==> src/rtl/reg_writeback_ctrl.sv <==
// Write-side initiator for the register bank: arbitrates ALU/load results into an in-order
// queue drained one write per cycle. Define REG_WB_FWD_EN to enable the forwarding outputs.
module reg_writeback_ctrl #(
  parameter int DIR_WIDTH  = 5,
  parameter int DATA_WIDTH = 32,
  parameter int FIFO_DEPTH = 4
) (
  input  logic                          clk,
  input  logic                          rst,
  input  logic                          alu_valid,
  output logic                          alu_ready,
  input  logic [DIR_WIDTH-1:0]          alu_dir,
  input  logic [DATA_WIDTH-1:0]         alu_data,
  input  logic                          ld_valid,
  output logic                          ld_ready,
  input  logic [DIR_WIDTH-1:0]          ld_dir,
  input  logic [DATA_WIDTH-1:0]         ld_data,
  output logic                          write_en,
  output logic [DIR_WIDTH-1:0]          write_dir,
  output logic [DATA_WIDTH-1:0]         write_data,
  input  logic [DIR_WIDTH-1:0]          chk_dir1,
  input  logic [DIR_WIDTH-1:0]          chk_dir2,
  output logic                          chk_pending1,
  output logic                          chk_pending2,
  output logic                          fwd_hit1,
  output logic                          fwd_hit2,
  output logic [DATA_WIDTH-1:0]         fwd_data1,
  output logic [DATA_WIDTH-1:0]         fwd_data2,
  output logic [$clog2(FIFO_DEPTH):0]   occupancy
);
  localparam int PTR_W = $clog2(FIFO_DEPTH);
  localparam int OCC_W = PTR_W + 1;
  localparam logic [OCC_W-1:0]     FULL_OCC = OCC_W'(FIFO_DEPTH);
  localparam logic [OCC_W-1:0]     ZERO_OCC = {OCC_W{1'b0}};
  localparam logic [DIR_WIDTH-1:0] ZERO_DIR = {DIR_WIDTH{1'b0}};

  logic [DIR_WIDTH-1:0]  dir_mem_r  [FIFO_DEPTH];
  logic [DATA_WIDTH-1:0] data_mem_r [FIFO_DEPTH];
  logic [PTR_W-1:0]      rd_ptr_r;
  logic [PTR_W-1:0]      wr_ptr_r;
  logic [OCC_W-1:0]      occ_r;
  logic                  favour_alu_r;

  logic                  full_s;
  logic                  alu_fire_s;
  logic                  ld_fire_s;
  logic                  push_s;
  logic                  pop_s;
  logic [DIR_WIDTH-1:0]  push_dir_s;
  logic [DATA_WIDTH-1:0] push_data_s;
  logic [DIR_WIDTH-1:0]  age_dir_s   [FIFO_DEPTH];
  logic                  age_valid_s [FIFO_DEPTH];
  logic                  match1_s;
  logic                  match2_s;

  assign occupancy = occ_r;

  // Round-robin arbitration on registered occupancy; dir 0 results complete without enqueueing.
  always_comb begin
    full_s     = (occ_r == FULL_OCC);
    alu_ready  = !full_s && (!ld_valid || favour_alu_r);
    ld_ready   = !full_s && (!alu_valid || !favour_alu_r);
    alu_fire_s = alu_valid && alu_ready;
    ld_fire_s  = ld_valid && ld_ready;
    if (alu_fire_s) begin
      push_dir_s  = alu_dir;
      push_data_s = alu_data;
    end else begin
      push_dir_s  = ld_dir;
      push_data_s = ld_data;
    end
    push_s = (alu_fire_s || ld_fire_s) && (push_dir_s != ZERO_DIR);
    pop_s  = (occ_r != ZERO_OCC);
  end

  // Queue storage; slots beyond occupancy are don't-care, so no reset is needed.
  always_ff @(posedge clk) begin
    if (push_s) begin
      dir_mem_r[wr_ptr_r]  <= push_dir_s;
      data_mem_r[wr_ptr_r] <= push_data_s;
    end
  end

  // Pointers, occupancy, arbitration pointer and the bank write register.
  always_ff @(posedge clk) begin
    if (rst) begin
      rd_ptr_r     <= {PTR_W{1'b0}};
      wr_ptr_r     <= {PTR_W{1'b0}};
      occ_r        <= ZERO_OCC;
      favour_alu_r <= 1'b0;
      write_en     <= 1'b0;
      write_dir    <= ZERO_DIR;
      write_data   <= {DATA_WIDTH{1'b0}};
    end else begin
      if (alu_fire_s || ld_fire_s) begin
        favour_alu_r <= !favour_alu_r;
      end
      if (push_s) begin
        wr_ptr_r <= wr_ptr_r + {{(PTR_W-1){1'b0}}, 1'b1};
      end
      if (pop_s) begin
        rd_ptr_r   <= rd_ptr_r + {{(PTR_W-1){1'b0}}, 1'b1};
        write_en   <= 1'b1;
        write_dir  <= dir_mem_r[rd_ptr_r];
        write_data <= data_mem_r[rd_ptr_r];
      end else begin
        write_en <= 1'b0;
      end
      case ({push_s, pop_s})
        2'b10:   occ_r <= occ_r + {{(OCC_W-1){1'b0}}, 1'b1};
        2'b01:   occ_r <= occ_r - {{(OCC_W-1){1'b0}}, 1'b1};
        default: occ_r <= occ_r;
      endcase
    end
  end

  // Queue contents in age order: index 0 is the oldest entry (next to drain).
  always_comb begin
    for (int k = 0; k < FIFO_DEPTH; k++) begin
      age_dir_s[k]   = dir_mem_r[rd_ptr_r + PTR_W'(k)];
      age_valid_s[k] = (OCC_W'(k) < occ_r);
    end
  end

  // Hazard query: queued entries plus the write currently presented to the bank.
  always_comb begin
    match1_s = write_en && (write_dir == chk_dir1);
    match2_s = write_en && (write_dir == chk_dir2);
    for (int k = 0; k < FIFO_DEPTH; k++) begin
      match1_s = match1_s | (age_valid_s[k] && (age_dir_s[k] == chk_dir1));
      match2_s = match2_s | (age_valid_s[k] && (age_dir_s[k] == chk_dir2));
    end
    chk_pending1 = match1_s && (chk_dir1 != ZERO_DIR);
    chk_pending2 = match2_s && (chk_dir2 != ZERO_DIR);
  end

`ifdef REG_WB_FWD_EN
  logic [DATA_WIDTH-1:0] fwd_sel1_s;
  logic [DATA_WIDTH-1:0] fwd_sel2_s;

  // Youngest match wins: scan from the output register through the queue oldest-to-youngest.
  always_comb begin
    fwd_sel1_s = write_data;
    fwd_sel2_s = write_data;
    for (int k = 0; k < FIFO_DEPTH; k++) begin
      fwd_sel1_s = (age_valid_s[k] && (age_dir_s[k] == chk_dir1)) ?
                   data_mem_r[rd_ptr_r + PTR_W'(k)] : fwd_sel1_s;
      fwd_sel2_s = (age_valid_s[k] && (age_dir_s[k] == chk_dir2)) ?
                   data_mem_r[rd_ptr_r + PTR_W'(k)] : fwd_sel2_s;
    end
    fwd_hit1  = chk_pending1;
    fwd_hit2  = chk_pending2;
    fwd_data1 = chk_pending1 ? fwd_sel1_s : {DATA_WIDTH{1'b0}};
    fwd_data2 = chk_pending2 ? fwd_sel2_s : {DATA_WIDTH{1'b0}};
  end
`else
  assign fwd_hit1  = 1'b0;
  assign fwd_hit2  = 1'b0;
  assign fwd_data1 = {DATA_WIDTH{1'b0}};
  assign fwd_data2 = {DATA_WIDTH{1'b0}};
`endif

endmodule

==> config.mk <==
export PLATFORM = asap7
export DESIGN_NAME = reg_writeback_ctrl
export DESIGN_NICKNAME = d
export VERILOG_FILES = /design/src/rtl/reg_writeback_ctrl.sv
export SDC_FILE = /design/constraint.sdc
export NUM_CORES = 1
export LEC_CHECK = 0
export BUFFER_PORTS_ARGS = -buffer_cell BUFx2_ASAP7_75t_R
export CELL_PAD_IN_SITES_DETAIL_PLACEMENT = 1
export CELL_PAD_IN_SITES_GLOBAL_PLACEMENT = 2
export CORE_MARGIN = 2
export CORE_UTILIZATION = 40
export CORNER = TC
export DETAILED_ROUTE_END_ITERATION = 16
export PLACE_DENSITY = 0.95
export SETUP_SLACK_MARGIN = 2.0
export SYNTH_ARGS = -nofsm -noshare
export SYNTH_HDL_FRONTEND = slang
export SYNTH_SLANG_ARGS = --single-unit
==> constraint.sdc <==
# times in ps, capacitances in fF
create_clock -name clk -period 780 [get_ports clk]
set_clock_uncertainty 10 [all_clocks]
set_input_delay 195 -clock clk [delete_from_list [all_inputs] [get_ports clk]]
set_output_delay 195 -clock clk [all_outputs]
set_load 2 [all_outputs]
==> summary.md <==
| Metric | Value |
|---|---|
| Status | complete, no violations |
| Dpl hpwl | 2500 um |
| All-Layer GR Usage | 7.29% |
| CTS Buffer Depth | 2 |
| Site Rows | 73 |
| Final Hold Fails | 0 |
| Asr flop ratio synth | 0% |
| Setup crit end kind | output port |
| CTS tree | built |
| Worst setup SP type | register |
| #FFs+latches synth | 196 |
| First-pass GRT wire length | 5400 um |
| Maxcap violations | 0 |
| Starting Density | 40.6% |
| Die area | 573 sq um |
| Fin crit share | 88.6% |
| Tmin final | 691 ps |
| Share of the yosys chip area belonging to registers | 35.9% |
| Slew Viols, Final | 0 |
| Vias in the first global route | 10.3k |
| Num ports | 199 |
| Top fanout value on the critical path | 49 |
| CP top delay family | compound AO/OA/AOI/OAI gates |
| Setup-failing EPs final | 0 |
| Clock Sinks | 196 |
| GPL Wtd Cong | 0.567 |
| Cells after synthesis | 1290 |
| Required @ worst endpoint | 575 ps |
| Fraction of layout cells with a size suffix above 1 | 40.7% |
| Slew margin rel. | 27.2% |
| Worst-skew pair later-pin latency | 90 ps |
| Port buffer count | 132 |
| Hold/Removal Path Class | register to register |
| Area grow syn2layout | 5.55% |
| Clk pin slew, worst setup/hold paths | 17 ps |
| Via density | 7.06 |
| CP bufs+invs | 2 |
| Hold Buf Count CTS | 0 |
| Crit Path Class | register to output port |
| Area leader, netlist | DFFHQNx1 |
| Placed Instances | 1490 |
| Final Non-Filler Cells | 1521 |
| Nets@finish | 1451 |
| CP peak stage delay | 121 ps |
| Die Wd | 23.9 um |
| Hold Slack | 55.4 ps |
| Router iterations before antenna repair | 3 |
| GR Overflow Total | 0 |
| H-tree depth | 4 |
| Power, Total | 1250 uW |
| Most used DFF post-synth | DFFHQNx1 |
| Final instance area | 168 sq um |
| Area share of the largest cell type after synthesis | 35.9% |
| Diode count | 0 |
| LEAKAGE | 0.137 uW |
| VDD IR max | 1920 uV |
| Netlist cell types | 37 |
| Power per cell area | 7430 mW/mm^2 |
| Post-synthesis cell area | 159 sq um |
| Die Ht | 23.9 um |
| Total Routed Length | 3500 um |
| Drt first-iter violations | 216 |
| Detailed-route via count | 10.7k |
| Core ar. | 392 sq um |
| Worst slew pin tran | 233 ps |
| Post-CTS Repair Setup Buffers | 0 |
| Slowest stage cell on the critical path | DFFHQNx3 |
| Post-place instance area | 162 sq um |
| RSZ-0062 raised after global routing | false |
| Post-CTS resize count | 0 |
| Arr. time, crit path | 486 ps |
| Wire length per cell | 2.30 um |
| Max Fclk | 1450 MHz |
| Pin count of the biggest net entering global routing | 66 |
| Post-synthesis average cell area | 0.123 sq um |
| TritonCTS buffer count | 17 |
| Ys Warns | 1 |
| TNS Setup | 0 ps |
| DRC Markers | 0 |
| DRT antenna net count | 0 |
| Dominant cells by area after synthesis | DFFHQNx1, NAND2x1, OA21x2 |
| Crit path cell chain | INVx1 -> AOI211x1 -> NOR2x1 -> AO221x1 -> OR4x1 -> OA211x2 -> AOI21x1 -> BUFx2 |
| Root buf cell | BUFx4 |
[synthesized netlist by cell type (all sizes together), types with 5 or more instances]
cell type,count
NAND2,250
DFFHQN,196
OA21,160
BUF,157
INV,139
OA211,129
AO21,60
OR3,52
AND2,44
XNOR2,29
NOR2,11
OAI21,11
AOI21,7
XOR2,7
AND3,6
AO221,5
OR4,5
[final timing paths]
| path | cells after the start | startpoint | end | slack (ps) |
|---|---|---|---|---|
| max | 8 | rd_ptr_r[0]$_SDFFE_PP0P_ | chk_pending1 | 89 |
| min | 2 | data_mem_r[1][20]$_DFFE_PP_ | data_mem_r[1][20]$_DFFE_PP_ | 55 |
| max reg2reg | 7 | occupancy[0]$_SDFFE_PP0P_ | data_mem_r[1][31]$_DFFE_PP_ | 317 |
| min reg2reg | 2 | data_mem_r[1][20]$_DFFE_PP_ | data_mem_r[1][20]$_DFFE_PP_ | 55 |
[through the flow]
step | setup slack [ps] | utilization, %
final | 88.6 | 42.8
after global routing | 64.5 | 42.8
after CTS | 89.5 | 42.8
after detailed placement | 163 | 41.4
after global placement | 167 | 41.4
after floorplan | 192 | -
[sequential cells by signal, indices dropped and copies added (netlist names), named ones only]
register and flops:
occupancy 3, data_mem_r 128, write_en 1, wr_ptr_r 2
favour_alu_r 1, dir_mem_r 20, rd_ptr_r 2, write_dir 5
write_data 32
[kinds of logic (layout without fill, tap and decap cells)]
kind of cell              count (synthesis)  count (layout)  synth area share [%]
other                                     1              66                0.0275
and+or+nand+nor                         378             378                  21.1
DFF                                     196             196                  35.9
buffers and inverters                   296             316                  13.3
AOI/OAI and AO/OA                       383             383                  26.0
xor gates and xnor gates                 36              36                  3.63
[cells in the final DEF (no fill, tap or decap), types with 2 or more instances in the layout]
cell type	Yosys	final
NAND2x1	250	250
BUFx10	0	21
DFFHQNx1	196	194
XNOR2x2	29	29
OR3x2	4	4
OAI21x1	11	11
OR5x1	2	2
INVx1	138	137
NOR2x1	11	11
AO21x1	60	60
XOR2x2	7	7
OR3x1	48	48
AO22x1	3	3
BUFx2	124	133
AO221x1	5	5
BUFx4f	6	4
OA211x2	129	129
OA21x2	160	160
AND2x2	44	44
OR4x1	5	5
TIELOx1	1	66
INVx3	0	3
AND3x1	6	6
AOI211x1	3	3
BUFx3	6	10
BUFx6f	7	3
AND4x1	4	4
AOI21x1	7	7
[layout make-up]
class | instances | area [sq um]
fill | 2549 | 224
multi-input combinational | 797 | 80.7
sequential | 196 | 57.2
timing repair buffer | 146 | 11.1
inverter | 139 | 6.14
clock buffer | 27 | 5.16
tap | 146 | 4.26
tie | 66 | 2.89
clock inverter | 4 | 0.321
[tightest hold or removal path, delay by kind of cell (launching register included)]
| kind | cells | cell delay [ps] |
|---|---|---|
| DFF | 1 | 53 |
| AOI/OAI and AO/OA | 1 | 16 |
| and+or+nand+nor | 1 | 10 |
[power breakdown]
| group | leakage (uW) | switching (uW) | internal (uW) |
|---|---|---|---|
| Sequential | 0.0447 | 86.9 | 475 |
| Clock | 0.00795 | 106 | 137 |
| Combinational | 0.0841 | 188 | 255 |
[per-layer routing]
metal | up-vias | global-route usage, % | routed length [um]
M2 | 5871 | 15.5 | 1370
M6 | 0 | 0 | 0
M1 | 4283 | - | -
M4 | 145 | 2.72 | 270
M5 | 0 | 2.04 | 155
M7 | - | 0 | 0
M3 | 436 | 15.1 | 1710
Power figures use the tool's default switching activity.
